$ cat src/rtl/prog_sequencer_pkg.sv
// Shared types and defaults for the program sequencer.
package prog_sequencer_pkg;

    typedef enum logic [1:0] {
        ST_IDLE = 2'd0,
        ST_RUN  = 2'd1,
        ST_WAIT = 2'd2,
        ST_HALT = 2'd3
    } seq_state_e;

    localparam int unsigned START_PC_DEF = 0;
    // Wait counter holds MEM_LAT-1, MEM_LAT is at most 7.
    localparam int unsigned WAIT_W       = 3;

endpackage

$ cat src/rtl/prog_sequencer_branch_resolve.sv
// Combinational branch resolution: decides taken and picks the next PC.
module prog_sequencer_branch_resolve #(
    parameter int unsigned T = 10
) (
    input  logic         branch_always,
    input  logic         branch_ez,
    input  logic         branch_nz,
    input  logic         acc_zero,
    input  logic [T-1:0] target,
    input  logic [T-1:0] prog_ctr,
    output logic [T-1:0] next_pc_c,
    output logic         taken_c
);

    // All strobes share one target, so strobe priority only shapes taken.
    always_comb begin
        taken_c = 1'b0;
        if (branch_always) begin
            taken_c = 1'b1;
        end else if (branch_ez && acc_zero) begin
            taken_c = 1'b1;
        end else if (branch_nz && !acc_zero) begin
            taken_c = 1'b1;
        end
        next_pc_c = taken_c ? target : prog_ctr + T'(1);
    end

endmodule

$ cat src/rtl/prog_sequencer.sv
// Program sequencer: PC ownership, start/halt control, branch resolution and LDW wait insertion.
module prog_sequencer
    import prog_sequencer_pkg::*;
#(
    parameter int unsigned T        = 10,
    parameter int unsigned START_PC = START_PC_DEF,
    parameter int unsigned MEM_LAT  = 1,
    parameter int unsigned CW       = 16
) (
    input  logic          Clk,
    input  logic          Reset_n,
    input  logic          Start,
    input  logic          Done_in,
    input  logic          BranchEZ,
    input  logic          BranchNZ,
    input  logic          BranchAlways,
    input  logic          LoadReq,
    input  logic          AccZero,
    input  logic [T-1:0]  Target,
    output logic [T-1:0]  ProgCtr,
    output logic [T-1:0]  ProgCtr_p1,
    output logic          CommitEn,
    output logic          Busy,
    output logic          Done,
    output logic [CW-1:0] CycleCount
);

    localparam logic [T-1:0]      START_PC_V = T'(START_PC);
    localparam logic [WAIT_W-1:0] WAIT_INIT  = WAIT_W'((MEM_LAT == 0) ? 0 : MEM_LAT - 1);
    localparam logic [CW-1:0]     CYC_MAX    = {CW{1'b1}};
    localparam bit                HAS_WAIT   = (MEM_LAT != 0);

    seq_state_e        state_q, state_d;
    logic [T-1:0]      pc_q, pc_d;
    logic [WAIT_W-1:0] wait_q, wait_d;
    logic [CW-1:0]     cyc_q, cyc_d;
    logic              commit_c;
    logic [T-1:0]      br_next_pc_c;
    logic              br_taken_c;
    logic [T-1:0]      pc_p1_c;

    assign pc_p1_c = pc_q + T'(1);

    prog_sequencer_branch_resolve #(
        .T (T)
    ) u_branch_resolve (
        .branch_always (BranchAlways),
        .branch_ez     (BranchEZ),
        .branch_nz     (BranchNZ),
        .acc_zero      (AccZero),
        .target        (Target),
        .prog_ctr      (pc_q),
        .next_pc_c     (br_next_pc_c),
        .taken_c       (br_taken_c)
    );

    always_ff @(posedge Clk or negedge Reset_n) begin
        if (!Reset_n) begin
            state_q <= ST_IDLE;
            pc_q    <= START_PC_V;
            wait_q  <= '0;
            cyc_q   <= '0;
        end else begin
            state_q <= state_d;
            pc_q    <= pc_d;
            wait_q  <= wait_d;
            cyc_q   <= cyc_d;
        end
    end

    always_comb begin
        state_d  = state_q;
        pc_d     = pc_q;
        wait_d   = wait_q;
        cyc_d    = cyc_q;
        commit_c = 1'b0;

        // Saturating count of busy cycles; a Start below clears it.
        if ((state_q == ST_RUN || state_q == ST_WAIT) && cyc_q != CYC_MAX) begin
            cyc_d = cyc_q + CW'(1);
        end

        case (state_q)
            ST_IDLE, ST_HALT: begin
                if (Start) begin
                    state_d = ST_RUN;
                    pc_d    = START_PC_V;
                    cyc_d   = '0;
                end
            end
            ST_RUN: begin
                commit_c = 1'b1;
                if (Done_in) begin
                    state_d  = ST_HALT;
                    commit_c = 1'b0;
                end else if (LoadReq && HAS_WAIT) begin
                    state_d  = ST_WAIT;
                    wait_d   = WAIT_INIT;
                    commit_c = 1'b0;
                end else begin
                    pc_d = br_next_pc_c;
                end
            end
            ST_WAIT: begin
                if (wait_q != '0) begin
                    wait_d = wait_q - WAIT_W'(1);
                end else begin
                    // Data is back: the LDW commits now and the PC moves on.
                    commit_c = 1'b1;
                    pc_d     = pc_p1_c;
                    state_d  = ST_RUN;
                end
            end
            default: begin
                state_d = ST_IDLE;
            end
        endcase
    end

    assign ProgCtr    = pc_q;
    assign ProgCtr_p1 = pc_p1_c;
    assign CommitEn   = commit_c;
    assign Busy       = (state_q == ST_RUN) || (state_q == ST_WAIT);
    assign Done       = (state_q == ST_HALT);
    assign CycleCount = cyc_q;

    logic unused_taken;
    assign unused_taken = br_taken_c;

endmodule

$ cat config.mk
export PLATFORM = asap7
export DESIGN_NAME = prog_sequencer
export DESIGN_NICKNAME = d
export VERILOG_FILES = /design/src/rtl/prog_sequencer_pkg.sv /design/src/rtl/prog_sequencer_branch_resolve.sv /design/src/rtl/prog_sequencer.sv
export SDC_FILE = /design/constraint.sdc
export NUM_CORES = 1
export LEC_CHECK = 0
export BUFFER_PORTS_ARGS = -buffer_cell BUFx2_ASAP7_75t_R
export CAP_MARGIN = 10
export CORE_MARGIN = 0.75
export CORE_UTILIZATION = 49
export CORNER = WC
export DETAILED_ROUTE_END_ITERATION = 7
export GPL_ROUTABILITY_DRIVEN = 1
export HOLD_SLACK_MARGIN = 6.0
export PLACE_DENSITY = 0.78
export SLEW_MARGIN = 5
export SYNTH_ARGS = -nofsm -noshare
export SYNTH_HDL_FRONTEND = slang
export SYNTH_SLANG_ARGS = --single-unit
$ cat constraint.sdc
# times in ps, capacitances in fF
create_clock -name Clk -period 470 [get_ports Clk]
set_input_delay 70.5 -clock Clk [delete_from_list [all_inputs] [get_ports Clk]]
set_output_delay 70.5 -clock Clk [all_outputs]
set_load 2 [all_outputs]
$ cat asap7_excerpts/config.mk
# From asap7/config.mk (excerpt)
# A value set with ?= is a default, which the design's own settings replace.
export DONT_USE_CELLS          = *x1p*_ASAP7* *xp*_ASAP7*
export DONT_USE_CELLS          += SDF* ICG*
export IO_PLACER_H             ?= M4
export IO_PLACER_V             ?= M5
export PLACE_DENSITY ?= 0.60
export MIN_ROUTING_LAYER       ?= M2
export MIN_CLK_ROUTING_LAYER   ?= M4
export MAX_ROUTING_LAYER       ?= M7
$ cat asap7_excerpts/tech.lef
# From asap7/lef/asap7_tech_1x_201209.lef (excerpt)
LAYER M2
  TYPE ROUTING ;
  DIRECTION HORIZONTAL ;
  WIDTH 0.018 ;
  PITCH 0.045 0.036 ;
END M2
LAYER M3
  TYPE ROUTING ;
  DIRECTION VERTICAL ;
  PITCH 0.036 ;
  WIDTH 0.018 ;
END M3
LAYER M4
  TYPE ROUTING ;
  DIRECTION HORIZONTAL ;
  PITCH 0.048 ;
  WIDTH 0.024 ;
END M4
LAYER M5
  TYPE ROUTING ;
  DIRECTION VERTICAL ;
  PITCH 0.048 ;
  WIDTH 0.024 ;
END M5
LAYER M6
  TYPE ROUTING ;
  DIRECTION HORIZONTAL ;
  PITCH 0.064 ;
  WIDTH 0.032 ;
END M6
LAYER M7
  TYPE ROUTING ;
  DIRECTION VERTICAL ;
  PITCH 0.064 ;
  WIDTH 0.032 ;
  TYPE ROUTING ;
  DIRECTION VERTICAL ;
END M7
# From asap7/lef/asap7sc7p5t_28_R_1x_220121a.lef (excerpt)
SITE asap7sc7p5t
  CLASS CORE ;
  SIZE 0.054 BY 0.270 ;
END asap7sc7p5t
$ cat asap7_excerpts/setRC.tcl
# From asap7/setRC.tcl (excerpt)
# Resistance in kohm and capacitance in fF, per um of wire. Final timing uses extracted values instead.
set_layer_rc -layer M2 -resistance 4.62311E-02 -capacitance 1.84542E-01
set_layer_rc -layer M3 -resistance 3.63251E-02 -capacitance 1.53955E-01
set_layer_rc -layer M4 -resistance 2.03083E-02 -capacitance 1.89434E-01
set_layer_rc -layer M5 -resistance 1.93005E-02 -capacitance 1.71593E-01
set_layer_rc -layer M6 -resistance 1.18619E-02 -capacitance 1.76146E-01
set_layer_rc -layer M7 -resistance 1.25311E-02 -capacitance 1.47030E-01
set_wire_rc -signal -resistance 3.23151E-02 -capacitance 1.73323E-01
set_wire_rc -clock -resistance 5.13971E-02 -capacitance 1.44549E-01
$ cat asap7_excerpts/cells.lib
/* An excerpt, not the whole library; the values are those that the flow read. Cells: for some kinds
   of gate, the type with the most instances after synthesis of run 1. Some cells of the worst setup
   path after layout of run 1 are included. Some of that path's arcs have their delay table, with
   only the index points near the path's slews and loads. Where several tables fit an arc's edges,
   the slowest sets its delay; tables that set no delay on this path are left out. Further tables
   are examples, with their first few index points only. Units and nominal conditions, the same in
   each file, are given once. Other cells, attributes and tables are omitted. */
/* asap7/lib/NLDM/asap7sc7p5t_AO_RVT_SS_nldm_211120.lib.gz */
library (asap7sc7p5t_AO_RVT_SS_nldm_211120) {
  delay_model : table_lookup;
  capacitive_load_unit (1,ff);
  leakage_power_unit : "1pW";
  time_unit : "1ps";
  voltage_unit : "1V";
  nom_temperature : 100;
  nom_voltage : 0.63;
  operating_conditions (PVT_0P63V_100C) {
    process : 1;
    temperature : 100;
    voltage : 0.63;
  }
  cell (AO21x1_ASAP7_75t_R) {
    area : 0.08748;
    leakage_power () {
      value : 1595.57;
    }
    pin (Y) {
      direction : output;
      function : "(A1 * A2) + (B)";
    }
    pin (A1) {
      direction : input;
      capacitance : 0.514506;
      rise_capacitance : 0.514506;
      fall_capacitance : 0.50706;
    }
    pin (A2) {
      direction : input;
      capacitance : 0.528252;
      rise_capacitance : 0.528014;
      fall_capacitance : 0.528252;
    }
    pin (B) {
      direction : input;
      capacitance : 0.529141;
      rise_capacitance : 0.525341;
      fall_capacitance : 0.529141;
    }
  }
}
/* asap7/lib/NLDM/asap7sc7p5t_INVBUF_RVT_SS_nldm_220122.lib.gz */
library (asap7sc7p5t_INVBUF_RVT_SS_nldm_211120) {
  lu_table_template (delay_template_7x7_x1) {
    variable_1 : input_net_transition;
    variable_2 : total_output_net_capacitance;
  }
  cell (BUFx6f_ASAP7_75t_R) {
    area : 0.1458;
    pin (Y) {
      direction : output;
      function : "A";
      timing () {
        related_pin : "A";
        timing_sense : positive_unate;
        timing_type : combinational;
        cell_rise (delay_template_7x7_x1) {
          index_1 ("10, 20, 40");
          index_2 ("2.88, 5.76");
          values ( \
            "22.4354, 26.2877", \
            "26.0903, 29.8465", \
            "32.6793, 36.4116" \
          );
        }
      }
    }
    pin (A) {
      direction : input;
      capacitance : 1.11924;
      rise_capacitance : 1.11924;
      fall_capacitance : 1.11802;
    }
  }
  cell (INVx1_ASAP7_75t_R) {
    area : 0.04374;
    leakage_power () {
      value : 707.158;
    }
    pin (Y) {
      direction : output;
      function : "!A";
    }
    pin (A) {
      direction : input;
      capacitance : 0.578766;
      rise_capacitance : 0.578766;
      fall_capacitance : 0.578112;
    }
  }
}
/* asap7/lib/NLDM/asap7sc7p5t_SEQ_RVT_SS_nldm_220123.lib */
library (asap7sc7p5t_SEQ_RVT_SS_nldm_220123) {
  lu_table_template (delay_template_7x7) {
    variable_1 : input_net_transition;
    variable_2 : total_output_net_capacitance;
  }
  power_lut_template (passive_power_template_7x1) {
    variable_1 : input_transition_time;
  }
  cell (DFFASRHQNx1_ASAP7_75t_R) {
    area : 0.37908;
    leakage_power () {
      value : 4004.39;
    }
    pin (QN) {
      direction : output;
      function : "IQN";
      timing () {
        related_pin : "CLK";
        timing_sense : non_unate;
        timing_type : rising_edge;
        cell_fall (delay_template_7x7) {
          index_1 ("40, 80");
          index_2 ("0.72, 1.44");
          values ( \
            "92.7843, 102.134", \
            "103.8, 113.186" \
          );
        }
      }
    }
    pin (CLK) {
      direction : input;
      capacitance : 0.433982;
      rise_capacitance : 0.433982;
      fall_capacitance : 0.433396;
      internal_power () {
        when : "(!D * !RESETN * !SETN * !QN)";
        rise_power (passive_power_template_7x1) {
          index_1 ("5, 10, 20");
          values ( \
            "0.212268, 0.210696, 0.208206" \
          );
        }
      }
    }
    pin (D) {
      direction : input;
      capacitance : 0.527811;
      rise_capacitance : 0.527811;
      fall_capacitance : 0.521693;
    }
    pin (RESETN) {
      direction : input;
      capacitance : 0.704025;
      rise_capacitance : 0.704025;
      fall_capacitance : 0.701066;
    }
    pin (SETN) {
      direction : input;
      capacitance : 1.02641;
      rise_capacitance : 1.02641;
      fall_capacitance : 1.0259;
    }
    ff (IQN,IQNN) {
      clear : "!SETN";
      clocked_on : "CLK";
      next_state : "!D";
      preset : "!RESETN";
    }
  }
}
/* asap7/lib/NLDM/asap7sc7p5t_SIMPLE_RVT_SS_nldm_211120.lib.gz */
library (asap7sc7p5t_SIMPLE_RVT_SS_nldm_211120) {
  lu_table_template (delay_template_7x7_x1) {
    variable_1 : input_net_transition;
    variable_2 : total_output_net_capacitance;
  }
  cell (AND2x2_ASAP7_75t_R) {
    area : 0.08748;
    leakage_power () {
      value : 2258.46;
    }
    pin (Y) {
      direction : output;
      function : "(A * B)";
    }
    pin (A) {
      direction : input;
      capacitance : 0.447496;
      rise_capacitance : 0.447496;
      fall_capacitance : 0.437154;
    }
    pin (B) {
      direction : input;
      capacitance : 0.490388;
      rise_capacitance : 0.489888;
      fall_capacitance : 0.490388;
    }
  }
  cell (OR2x2_ASAP7_75t_R) {
    area : 0.08748;
    pin (Y) {
      direction : output;
      function : "(A) + (B)";
      timing () {
        related_pin : "A";
        timing_sense : positive_unate;
        timing_type : combinational;
        cell_fall (delay_template_7x7_x1) {
          index_1 ("10, 20, 40");
          index_2 ("1.44, 2.88");
          values ( \
            "36.8618, 42.101", \
            "39.4118, 44.6492", \
            "44.2834, 49.4875" \
          );
        }
      }
    }
    pin (A) {
      direction : input;
      capacitance : 0.473034;
      rise_capacitance : 0.464643;
      fall_capacitance : 0.473034;
    }
    pin (B) {
      direction : input;
      capacitance : 0.486821;
      rise_capacitance : 0.486821;
      fall_capacitance : 0.485815;
    }
  }
  cell (OR4x1_ASAP7_75t_R) {
    area : 0.10206;
    pin (Y) {
      direction : output;
      function : "(A) + (B) + (C) + (D)";
      timing () {
        related_pin : "A";
        timing_sense : positive_unate;
        timing_type : combinational;
        cell_fall (delay_template_7x7_x1) {
          index_1 ("20, 40, 80");
          index_2 ("0.72, 1.44, 2.88");
          values ( \
            "52.3696, 58.6737, 68.78", \
            "57.2389, 63.5329, 73.6193", \
            "67.2633, 73.7112, 83.9587" \
          );
        }
      }
    }
    pin (A) {
      direction : input;
      capacitance : 0.553988;
      rise_capacitance : 0.553988;
      fall_capacitance : 0.55117;
    }
    pin (B) {
      direction : input;
      capacitance : 0.50988;
      rise_capacitance : 0.503481;
      fall_capacitance : 0.50988;
    }
    pin (C) {
      direction : input;
      capacitance : 0.505853;
      rise_capacitance : 0.497947;
      fall_capacitance : 0.505853;
    }
    pin (D) {
      direction : input;
      capacitance : 0.524946;
      rise_capacitance : 0.515291;
      fall_capacitance : 0.524946;
    }
  }
  cell (OR5x1_ASAP7_75t_R) {
    area : 0.11664;
    pin (Y) {
      direction : output;
      function : "(A) + (B) + (C) + (D) + (E)";
      timing () {
        related_pin : "E";
        timing_sense : positive_unate;
        timing_type : combinational;
        cell_fall (delay_template_7x7_x1) {
          index_1 ("40, 80");
          index_2 ("0.72, 1.44");
          values ( \
            "76.7967, 83.8743", \
            "81.9727, 89.0235" \
          );
        }
      }
    }
    pin (A) {
      direction : input;
      capacitance : 0.483058;
      rise_capacitance : 0.483058;
      fall_capacitance : 0.480976;
    }
    pin (B) {
      direction : input;
      capacitance : 0.434739;
      rise_capacitance : 0.428503;
      fall_capacitance : 0.434739;
    }
    pin (C) {
      direction : input;
      capacitance : 0.433194;
      rise_capacitance : 0.425076;
      fall_capacitance : 0.433194;
    }
    pin (D) {
      direction : input;
      capacitance : 0.434474;
      rise_capacitance : 0.424912;
      fall_capacitance : 0.434474;
    }
    pin (E) {
      direction : input;
      capacitance : 0.47167;
      rise_capacitance : 0.461119;
      fall_capacitance : 0.47167;
    }
  }
  cell (XNOR2x2_ASAP7_75t_R) {
    area : 0.16038;
    pin (Y) {
      direction : output;
      function : "(A * B) + (!A * !B)";
      timing () {
        related_pin : "B";
        timing_sense : negative_unate;
        timing_type : combinational;
        when : "!A";
        cell_rise (delay_template_7x7_x1) {
          index_1 ("5, 10, 20");
          index_2 ("1.44, 2.88");
          values ( \
            "42.586, 47.8199", \
            "43.8185, 49.056", \
            "46.7809, 52.0103" \
          );
        }
      }
    }
    pin (A) {
      direction : input;
      capacitance : 0.902191;
      rise_capacitance : 0.901377;
      fall_capacitance : 0.902191;
    }
    pin (B) {
      direction : input;
      capacitance : 0.858791;
      rise_capacitance : 0.858791;
      fall_capacitance : 0.773648;
    }
  }
}
* Use of the excerpt's cells after synthesis of run 1
** Instances and area
- INVx1 :: count 44, total area 1.925 um2
- DFFASRHQNx1 :: count 31, total area 11.751 um2
- AO21x1 :: count 18, total area 1.575 um2
- AND2x2 :: count 14, total area 1.225 um2
- XNOR2x2 :: count 11, total area 1.764 um2
- OR5x1 :: count 4, total area 0.467 um2
- OR4x1 :: count 4, total area 0.408 um2
- OR2x2 :: count 3, total area 0.262 um2
- BUFx6f :: count 2, total area 0.292 um2
- other types (28) :: count 94, total area 10.410 um2
- total :: count 225, total area 30.079 um2

* Slew, load and delay along the final worst setup path of run 1
Loads are pin plus wire capacitance. Wire resistance can move a delay away from a plain table lookup.
** Start of the path
- Path kind :: reg2out
- Launch clock arrival :: 76.7 ps
** Arcs
- DFFASRHQNx1 :: pins CLK to QN, edges rise to fall, wire delay to the input 0.0 ps, slew at the input 47.5 ps, fanout 2, load capacitance 1.30 fF, cell delay 102.3 ps, arrival at the output 179.0 ps
- OR5x1 :: pins E to Y, edges fall to fall, wire delay to the input 0.1 ps, slew at the input 42.5 ps, fanout 2, load capacitance 1.22 fF, cell delay 82.0 ps, arrival at the output 261.0 ps
- OR4x1 :: pins A to Y, edges fall to fall, wire delay to the input 0.1 ps, slew at the input 31.5 ps, fanout 2, load capacitance 1.57 fF, cell delay 62.3 ps, arrival at the output 323.5 ps
- OR2x2 :: pins A to Y, edges fall to fall, wire delay to the input 0.2 ps, slew at the input 32.2 ps, fanout 2, load capacitance 1.53 fF, cell delay 42.7 ps, arrival at the output 366.3 ps
- XNOR2x2 :: pins B to Y, edges fall to rise, wire delay to the input 0.1 ps, slew at the input 18.5 ps, fanout 1, load capacitance 1.20 fF, cell delay 45.4 ps, arrival at the output 411.8 ps
- BUFx6f :: pins A to Y, edges rise to rise, wire delay to the input 0.1 ps, slew at the input 17.9 ps, fanout 1, load capacitance 2.30 fF, cell delay 24.5 ps, arrival at the output 436.4 ps
** End of the path
- Arrival time :: 436.7 ps
- Data required time :: 399.5 ps
- Path slack :: -37.2 ps

==> impl_summary.md, run 1 <==
Global route
The global-route wire length before repair is between 1000 and 1500 um. For this run, the total global-route usage over all layers was measured as about a tenth. The leftover overflow at the end of global routing is 0. The via count of the first global-routing pass is around 2,500. The maximum number of pins on one net before global-route repair is 32.

Worst setup path
The delay of the slowest cell on the worst path is about 100 ps. For this design, the slowest cell found on the critical path is DFFASRHQNx1. The kind of cell with the highest combined delay along the critical path is simple AND/OR/NAND/NOR gates. The buffers plus inverters on the worst setup path is 1. The worst setup slack for register-to-register paths is 24 ps. At the worst endpoint, the required time is 400 ps. STA puts the critical path data arrival time at roughly 440 ps. The type of element launching the critical path is a flip-flop. The worst setup path is captured at an output pin. The maximum fanout encountered on the critical timing path is 2.

The critical path in this run is classified as reg2out. Traced cell by cell, the critical path runs through OR5x1 -> OR4x1 -> OR2x2 -> XNOR2x2 -> BUFx6f.

Logic synthesis
By area the synthesized netlist is led by DFFASRHQNx1 39%, INVx1 6.4%, XNOR2x2 5.9%, AO21x1 5.2%, AND2x2 4.1%. In this run the mean area of a mapped cell was 0.1337 sq um. The simple-gate portion of the synthesized area is approximately 22%. Of the post-synthesis cell area, the dominant cell type holds just under 40%. Counting flops and latches in the post-synthesis netlist gives 31. The yosys synthesis warning count is 1. Summing the areas of all compound-gate instances in the mapped netlist gives approximately 23% of the synthesized area.

The cell type with the largest total area after synthesis is DFFASRHQNx1. Summing the sequential cell areas from Yosys gives between 30% and 40% of the chip area. Summing the areas of all fa, ha and maj instances in the mapped netlist gives 0% of the synthesized area. Of the total synthesized cell area, the portion taken by XOR and XNOR cells is under 10%.

The largest family of logic cells by synthesized area is compound AO/OA/AOI/OAI gates. Counting flops with an async set or reset pin after synthesis yields a share of between 90% and 100%. Counting every instance in the synthesized netlist gives between 200 and 250. The main flop type after synthesis is DFFASRHQNx1.

The synthesized area is ~30 sq um. The number of distinct standard cells referenced by the synthesized netlist is 37.

STA
The setup total negative slack is -137.3 ps. The minimum clock period is approximately 500 ps. Setup violations remaining at the end of the flow were counted as 6. In the post-route analysis, the smallest setup slack over all paths is -37.21 ps.

The worst-case headroom to the max-slew limit is around 34%. The slew at the pin closest to its max-slew limit is roughly 210 ps. Clock skew on the completed layout was measured at 8.502 ps.

The number of hold violations in the final report came to 0. The number of slew-limit violations in the final report is 0. After layout, the worst path uses 107.9% of the clock period. The maximum clock rate is 1972 MHz.

The smallest hold slack is around 21 ps. Setup repair after global routing could not meet its margin everywhere.

Placement
At the end of routability-driven placement, the weighted congestion stood at roughly 0.56. Counting tap cells, the placed design contains a total of 382 instances. Port buffering added 57 buffers. The HPWL after detailed placement is 486.5 um.

Routing
The routed length per instance is roughly 1.6 um. In this run, the number of DRC markers left after iteration 0 of detailed routing was 46. The first detailed-routing pass took 2 iterations. The total vias in the final route is approximately 2,500.

Dividing the detail-routed via count by the number of cells gives approximately 6.3. The number of antenna-violating nets in the routed design is 0. The final wirelength is approximately 660 um. The detailed-route DRC error count is 0.

Power and ir drop
The net switching power is approximately 0.00012 W. The clock network accounts for between 10% and 20% of the total power. After layout, the design draws a total of between 0.0002 and 0.0003 W. The reported leakage power is roughly 460 nW. IR analysis of the VDD net gives a maximum drop of about 0.0023 V. The total internal power is between 0.00015 and 0.0002 W. The share of total power dissipated in sequential elements is a little over a quarter. The fraction of power spent switching nets is between 40% and 50%.

For this design the ratio of total power to cell area is 7414 nW/um^2. Combinational logic is responsible for 58.9% of the overall power.

Clock network
The count of H-tree levels built during CTS is 2. Clock-pin slew was measured on the worst setup and hold paths at a little over 50 ps. The maximum clock path buffer count is 2. The clock insertion delay at the later pin of the skew report is roughly 78 ps. The TritonCTS buffer count is 5.

TritonCTS built the clock tree. The number of clock sinks is 31. The cts-stage hold buffer count is 0.

In this run the clock root is driven by a BUFx2.

Final layout
The share of layout cells above drive strength 1 is between 40% and 50%. The finished layout holds 398 standard cells, fillers aside. From synthesis to final layout, the design area changed by 32.23%. At the end of the flow, the number of nets in the layout was 360. The diode insertion count for antenna repair is 0. The filler cells instantiated in the layout total 345.

Floorplanning
The floorplan step defined a core boundary enclosing approximately 59 sq um. In this run the vertical extent of the chip is 9.334 um. The floorplan has 28 rows. The number of placed I/O pins is 58.

The die is 9.334 um wide. The die area is roughly 87 sq um. Once the floorplan was initialized, standard cells occupied 51.17% of the core.

Run
Max-cap violations in this run came to 0.

Run status
The final reports fail on setup timing. The flow ran to the end, but the final reports show violations.

Worst hold path
The path type of the worst min-delay path is in2async.
flip-flops by register name, indices dropped and copies added (netlist names):
| signal | cells |
|---|---|
| ProgCtr | 10 |
| CycleCount | 16 |
| state_q | 2 |
| wait_q | 3 |
logic make-up (layout without fill, tap and decap cells):
| group | after synthesis | in the layout |
|---|---|---|
| buffers and inverters | 52 | 139 |
| other | 1 | 31 |
| flip-flops | 31 | 31 |
| AO/OA/AOI/OAI | 59 | 59 |
| XOR/XNOR | 14 | 14 |
| AND/OR/NAND/NOR | 68 | 68 |
final cells by class:
class	count	area (sq um)	share of cell area [%]
Multi-Input combinational cell	141	15.60	39.22
Sequential cell	31	11.75	29.55
Timing Repair Buffer	87	6.692	16.83
Inverter	44	1.925	4.839
Tap cell	56	1.633	4.106
Tie cell	31	1.356	3.409
Clock buffer	7	0.7436	1.870
Clock inverter	1	0.07290	0.1833
metrics by stage:
stage / utilization, % / cell area [sq um] / setup slack [ps]
finish: 67.66 / 39.77 / -37.21
global placement: 64.68 / 38.02 / 36.46
floorplan: - / 31.39 / -8.763
global route: 67.66 / 39.77 / -53.74
CTS: 66.84 / 39.29 / -43.41
detailed placement: 64.68 / 38.02 / 32.45
routing by layer:
layer  part of all wire, %  routed length (um)  GRT usage [%]
M4                     9.9                  65          3.426
M6                       0                   0              0
M3                      52                 341          19.49
M2                      34                 221          19.90
M5                     4.0                  26          3.047
M7                       0                   0              0
timing repair:
item	in CTS	in global routing
setup buffers	4	4
setup endpoints to repair	5	5
gates resized for setup	5	7
pin swaps	3	5
placed cells by master (no fill, tap or decap), drive strengths merged:
cell	count
DFFASRHQN	31
OA211	5
AND2	15
AO22	8
AOI21	2
AND3	10
OAI22	1
BUF	94
NAND2	5
OR5	4
OR2	3
OR4	6
TIEHI	31
OA21	6
XNOR2	13
OAI21	5
AOI211	3
AO21	18
NOR2	8
INV	45
AOI22	2
AO32	7
NOR3	2
NAND3	1
AO211	1
AO221	1
AND4	2
XOR2	1
OR3	12
synth_stat cells (2+ instances only):
master       instances
XNOR2x1              2
BUFx2                4
NOR3x1               2
AO32x1               7
AND3x1               9
BUFx3                2
XNOR2x2             11
DFFASRHQNx1         31
OR4x2                2
AOI211x1             3
INVx1               44
AO22x1               8
OA21x2               6
NAND2x1              5
OA211x2              5
BUFx6f               2
OR2x2                3
OR4x1                4
AND2x2              14
OR3x1               11
AO21x1              18
OAI21x1              5
OR5x1                4
NOR2x1               8
AOI21x1              2
AOI22x1              2
power groups by stage:
stage / clock (W) / combinational, W / sequential [W]
2_1_floorplan: 0 / 0.000109 / 0.0000826
3_3_place_gp: 0 / 0.000161 / 0.0000790
3_5_place_dp: 0 / 0.000162 / 0.0000794
4_1_cts: 0.0000439 / 0.000169 / 0.0000772
5_1_grt: 0.0000465 / 0.000183 / 0.0000787
6_report: 0.0000437 / 0.000174 / 0.0000774
path summary, 6_finish.rpt:
kind                                    start             end  depth (start not counted)
worst max register to register  CycleCount[5]  CycleCount[11]                          5
worst max-delay path               ProgCtr[1]   ProgCtr_p1[9]                          5
worst min register to register      wait_q[2]       wait_q[1]                          1
max in group asynchronous             Reset_n   CycleCount[6]                          1
worst min-delay path                  Reset_n       wait_q[2]                          1
min in group Clk                        Start   CycleCount[7]                          3
worst reg2reg max path, delay by kind of cell (launching register included):
kind	cells	stage delay [ps]
xor gates and xnor gates	1	49
and+or+nand+nor	4	262
DFF	1	110
Note: power is estimated with default switching activity, not from simulation.
==> run 2, diff against run 1 <==
SETUP_SLACK_MARGIN = 2.0   (was unset)
==> impl_summary.md, run 2 (synthesis gave the netlist of run 1 again) <==
Clock network
Buffers inserted to repair hold after CTS numbered 0. The clock tree synthesis step divided the H-tree into 2 levels. The clock insertion delay at the later pin of the skew report is slightly below 80 ps.

Clock tree synthesis inserted a total of 5 buffers. The CTS tree is done. The clock edge transition at the registers on the reported setup and hold paths is slightly above 50 ps. The library cell used as clock root buffer is BUFx2. The tree built by TritonCTS fans out to 31 sinks.

The maximum clock path buffer count is 2.

STA
The minimum clock period is 507.2 ps. The number of slew-limit violations in the final report came to 0. In the finished design, the share of the clock period the worst path needs comes to 107.9%.

The maximum clock rate is 1972 MHz. The final setup skew is roughly 8.5 ps. The setup total negative slack is -137.3 ps. The final count of negative-setup-slack endpoints is 6. Setup repair after global routing could not meet its margin everywhere.

The slew at the pin closest to its max-slew limit is 211.1 ps. The worst-case setup margin in the final layout is -37.22 ps. The number of hold violations in the final report is 0. The smallest hold slack is 21.05 ps. The worst pin sits at a relative slew slack of between 30 and 40%.

Routing
Detailed routing inserted a total of ~2,500 vias. The amount of wire on M3 after detailed routing is 341 um. The detailed-route DRC error count is 0. The number of optimization iterations in the first detailed-route pass is 2. For this block, wires on M2 add up to between 200 and 250 um.

The final wirelength is roughly 660 um. The initial DRC count is 46. The M4 wire length is approximately 65 um. The number of antenna-violating nets in the routed design is 0. Using the TritonRoute via totals, the vias-per-cell ratio works out to approximately 6.3.

The routed length per instance is 1.646 um.

Final layout
The flip-flop count of the largest register, all copies and words added is 16. Cells with a size suffix above 1 make up a little over 40% of the layout. The library cells used most frequently in the layout, excluding fill and tap cells, are 84 x BUFx2, 44 x INVx1, 31 x DFFASRHQNx1, 31 x TIEHIx1, 18 x AO21x1.

The diode insertion count for antenna repair is 0. Leaving out fill and tap cells, the most frequent cell in the layout is BUFx2. The net count of the finished layout is 360. The area added between synthesis and finish is 32.23%.

The number of fillers in the final layout is 345.

Floorplanning
The placement row count is 28. The die is 9.334 um wide. The core area is 58.79 sq um. The number of placed I/O pins is 58. The die area is a little under 90 sq um. The overall die height is about 9.3 um. The effective utilization at floorplan is around 51%.

Power and ir drop
In this run switching power makes up 41.38% of total power. IR analysis of the VDD net gives a maximum drop of between 0.002 and 0.0025 V. The power density normalized to cell area is ~7400 nW/um^2. The net switching power is 0.0001220 W. The combinational share of power is slightly below 60%. The total internal power is 0.0001724 W. For this design the static power due to leakage is ~460 nW. The proportion of power drawn by flip-flops and latches is between 20% and 30%.

The clock share of power is between 10% and 20%.

Run status
The run finished, with violations left. The checks that failed: setup timing.

Worst setup path
The type of element launching the critical path is a flip-flop. Along the worst path, the maximum fanout reaches 2. STA puts the critical path data required time at 400 ps.

The endpoint kind of the worst setup timing path is an output pin. The critical path class is reg2out. At the worst endpoint, the arrival time is 437 ps.

Global route
Entering global routing, the biggest net connects 32 pins. The first global-routing pass estimated approximately 1100 um of wire. The via count of the first global-routing pass is between 2,000 and 2,500.

In the global route stage, overall resource usage came out at a little under a tenth. The leftover overflow at the end of global routing is 0.

Placement
The HPWL after detailed placement is 486.5 um. Routability-driven placement finished with a final weighted congestion of between 0.5 and 0.6. During placement, the flow inserted port buffers numbering between 50 and 60.

Worst hold path
In this run the worst hold path is classified as in2async.

Run
Max-cap violations in this run came to 0.
run 2: worst paths after layout:
| check | start | endpoint | slack [ps] | depth (start not counted) |
|---|---|---|---|---|
| max in group asynchronous | Reset_n | CycleCount[6] | 395 | 1 |
| setup reg to reg | CycleCount[5] | CycleCount[11] | 24 | 5 |
| setup / recovery | ProgCtr[1] | ProgCtr_p1[9] | -37 | 5 |
| min in group Clk | Start | CycleCount[7] | 33 | 3 |
| hold reg to reg | wait_q[2] | wait_q[1] | 93 | 1 |
| hold / removal | Reset_n | wait_q[2] | 21 | 1 |
run 2: power by group through the flow:
stage                     Combinational [W]  Clock [W]  Sequential (W)
final                              0.000174  0.0000437       0.0000774
after global routing               0.000183  0.0000465       0.0000787
after detailed placement           0.000162          0       0.0000794
after global placement             0.000161          0       0.0000790
after CTS                          0.000169  0.0000439       0.0000772
after floorplan                    0.000109          0       0.0000826
run 2: stage by stage:
stage	area (sq um)	worst slack, ps	std cells	utilization (%)	total power (W)
finish	39.77	-37.22	398	67.66	0.0002949
global route	39.77	-53.74	398	67.66	0.0003080
CTS	39.29	-43.41	394	66.84	0.0002902
detailed placement	38.02	32.45	382	64.68	0.0002418
global placement	38.02	36.46	382	64.68	0.0002400
floorplan	31.39	-8.763	255	-	0.0001911
run 2: what timing repair did:
item                                    in CTS  in global routing
endpoints found under the setup margin       5                  8
setup buffers                                4                  4
gates cloned                                 0                  0
hold endpoints to repair                     0                  0
pin swaps                                    3                  5
resized for setup                            5                  7
run 2: critical path, cell delays in order (launching register included):
cell	delay, ps
DFFASRHQNx1	102
OR5x1	82
OR4x1	62
OR2x2	43
XNOR2x2	45
BUFx6f	25
run 2: metal layers:
metal / GRT usage, % / share of wire, % / vias to the layer above
M7: 0 / 0 / -
M6: 0 / 0 / 0
M5: 3.047 / 4.0 / 0
M4: 3.426 / 9.9 / 43
M3: 19.49 / 52 / 174
M2: 19.90 / 34 / 1322
M1: - / - / 967
run 2: area by class of cell:
class / count / area, sq um / share of cell area, %
flip-flops and latches: 31 / 11.75 / 29.55
tie cells: 31 / 1.356 / 3.409
clock inverters: 1 / 0.07290 / 0.1833
repair buffers: 87 / 6.692 / 16.83
well taps: 56 / 1.633 / 4.106
clock buffers: 7 / 0.7436 / 1.870
inverters: 44 / 1.925 / 4.839
multi-input cells: 141 / 15.60 / 39.22
==> run 3, diff against run 2 <==
CELL_PAD_IN_SITES_DETAIL_PLACEMENT = 1   (was unset)
CELL_PAD_IN_SITES_GLOBAL_PLACEMENT = 2   (was unset)
CORE_UTILIZATION = 31   (was 49)
PLACE_DENSITY = unset   (was 0.78)
PLACE_DENSITY_LB_ADDON = 0.1   (was unset)
==> impl_summary.md, run 3 (synthesis gave the netlist of run 1 again) <==
Placement
After detailed placement, the total cell area comes to 38.71 sq um. The number of I/O port buffers is 57. The weighted congestion at the end of routability-driven global placement is approximately 0.53.

Once detailed placement completed, the half-perimeter wirelength came to around 540 um.

Power and ir drop
Cell internal power was estimated by the tool at about 0.00018 W. The worst ir drop on vdd is around 0.0022 V. Combinational logic is responsible for between 50% and 60% of the overall power. Summed over all nets, the switching power comes to between 0.0001 and 0.00015 W. The clock network accounts for approximately 15% of the total power.

The reported leakage power is approximately 470 nW. Net switching is approximately two fifths of the power. The proportion of power drawn by flip-flops and latches is 25.8%. The power density normalized to cell area is roughly 7400 nW/um^2.

Final layout
The share of layout cells above drive strength 1 is between 40% and 50%. After routing the design area is roughly 41 sq um. The register with the most flip-flops in the layout has 16 of them. The number of nets in the final layout is around 370. The most frequent standard cell in the layout excluding fill and tap cells is BUFx2. Compared with the post-synthesis result, the final layout area differs by 36.16%. Cells fill between 40% and 50% of the core in the end. The diode insertion count for antenna repair is 0. In the layout the commonest cells are 83 x BUFx2, 44 x INVx1, 31 x DFFASRHQNx1, 31 x TIEHIx1, 18 x AO21x1.

Routing
The number of optimization iterations in the first detailed-route pass is 2. The final layout contains routed wiring with a total length of about 720 um. In the routed layout, each cell is associated on average with a via count of about 6.0. In this run, the number of DRC markers left after iteration 0 of detailed routing was between 60 and 70. The total vias in the final route is between 2,000 and 3,000.

The number of antenna-violating nets in the routed design is 0. The routed length per instance is ~1.7 um. After detailed routing, the number of remaining DRC violations is 0.

Worst setup path
Tracing the worst setup path back leads to its startpoint at ProgCtr[3]. Data arrives at the worst endpoint at approximately 450 ps. STA puts the critical path data required time at roughly 400 ps. The worst register-to-register path ends at CycleCount[6]. The type of element launching the critical path is a flip-flop. The critical path ends at ProgCtr_p1[9]. STA classifies the critical path endpoint as an output pin. The depth of the worst register-to-register path is 5. In this run the critical register-to-register path is launched from CycleCount[3]. The worst setup path is of the reg2out kind. The worst setup slack for register-to-register paths is 19 ps. The maximum fanout encountered on the critical timing path is 4.

STA
The minimum clock period is approximately 520 ps. The worst-case setup margin in the final layout is -46.65 ps. Setup repair after global routing could not meet its margin everywhere.

At the pin with the least slew margin, the transition time is around 220 ps. The final count of negative-setup-slack endpoints is 5. Headroom to the max-slew limit came out at about a third. The setup total negative slack is -152.8 ps. After layout, the worst path uses 109.9% of the clock period.

The maximum clock rate is ~1900 MHz. Clock skew on the completed layout was measured at slightly below 8 ps. The number of hold violations in the final report is 0. The number of slew-limit violations in the final report is 0.

Floorplanning
The floorplan step set the die height to between 10 and 15 um. The floorplan has 36 rows. The die area is 128.8 sq um.

For this design the top-level I/O count stands at between 50 and 60. The effective utilization at floorplan is around a third. The floorplan step set the die width to ~11 um.

After floorplanning, the core was sized to cover 95.53 sq um.

Clock network
The H-tree was split into 2 levels. TritonCTS built the clock tree. The library cell used as clock root buffer is BUFx2. Clock tree synthesis inserted a total of 5 buffers. For this design, the sink count on the clock tree is 31. The clock insertion delay at the later pin of the skew report is just under 80 ps. No sink is reached through more buffers than the 2 on the longest clock path. Clock-pin slew was measured on the worst setup and hold paths at about 52 ps.

Run status
The flow ran to the end, but the final reports show violations. The checks that failed: setup timing.

Run
The number of max-cap violations is 0.

Global route
The first global-routing pass estimated 1177 um of wire. Summed over all layers, the global routing overflow is 0. The maximum number of pins on one net before global-route repair is 32.

The via count of the first global-routing pass is about 2,500. Global routing used around 7.3% of the available tracks across all layers.

Worst hold path
The path class of the tightest hold or removal check is in2async.
[run 3: cell count changes in the layout (fill, tap and decap cells not counted)]
cell	previous run	this run
AND2x2	14	13
AND2x4	1	2
BUFx2	84	83
BUFx3	4	9
BUFx6f	4	6
[run 3: critical path: stages (launching register included)]
cell and delay [ps]:
DFFASRHQNx1 115, OR5x1 75, OR4x1 63, OR2x2 44
XNOR2x2 46, BUFx6f 24
[run 3: how the worst min path moves through the flow]
stage | from | end | slack (ps) | cells past startpoint
2_1_floorplan | Reset_n | CycleCount[0] | 42 | 0
3_3_place_gp | wait_q[2] | wait_q[1] | 92 | 1
3_5_place_dp | wait_q[2] | wait_q[1] | 93 | 1
4_1_cts | Reset_n | ProgCtr[4] | 28 | 1
5_1_grt | Reset_n | CycleCount[14] | 28 | 1
6_report | Reset_n | CycleCount[14] | 24 | 1
[run 3: repair_timing]
action                                  in CTS  in global routing
pin swaps                                    3                  3
gates resized for setup                      9                 11
endpoints found under the setup margin       7                  8
setup buffers                                6                  6
hold buffers                                 0                  0
gates cloned                                 0                  0
[run 3: cell type report]
cell class	count	area, sq um
flip-flops and latches	31	11.75
tie cells	31	1.356
well taps	72	2.100
fillers	676	54.57
clock inverters	1	0.07290
multi-input cells	141	15.66
inverters	44	1.925
clock buffers	7	0.7436
repair buffers	93	7.348
[run 3: layer usage]
layer,track usage (%),part of all wire (%),routed length [um]
M2,16.56,42,302
M3,14.33,49,353
M4,2.089,5.4,39
M5,2.435,3.7,27
M6,0,0,0
M7,0,0,0
[run 3: through the flow]
stage | hold WS, ps | instances | worst slack, ps | power (W)
finish | 24.18 | 420 | -46.65 | 0.0003020
global route | 28.47 | 420 | -64.24 | 0.0003164
CTS | 27.78 | 415 | -49.30 | 0.0002963
detailed placement | 92.78 | 401 | 27.69 | 0.0002436
global placement | 92.01 | 401 | 23.87 | 0.0002432
floorplan | 42.25 | 255 | -8.763 | 0.0001911
[run 3: power groups by stage]
stage               logic [W]  clock network, W  registers [W]
floorplan            0.000109                 0      0.0000826
global placement     0.000163                 0      0.0000804
detailed placement   0.000163                 0      0.0000805
CTS                  0.000173         0.0000453      0.0000781
global route         0.000189         0.0000479      0.0000794
finish               0.000179         0.0000448      0.0000781
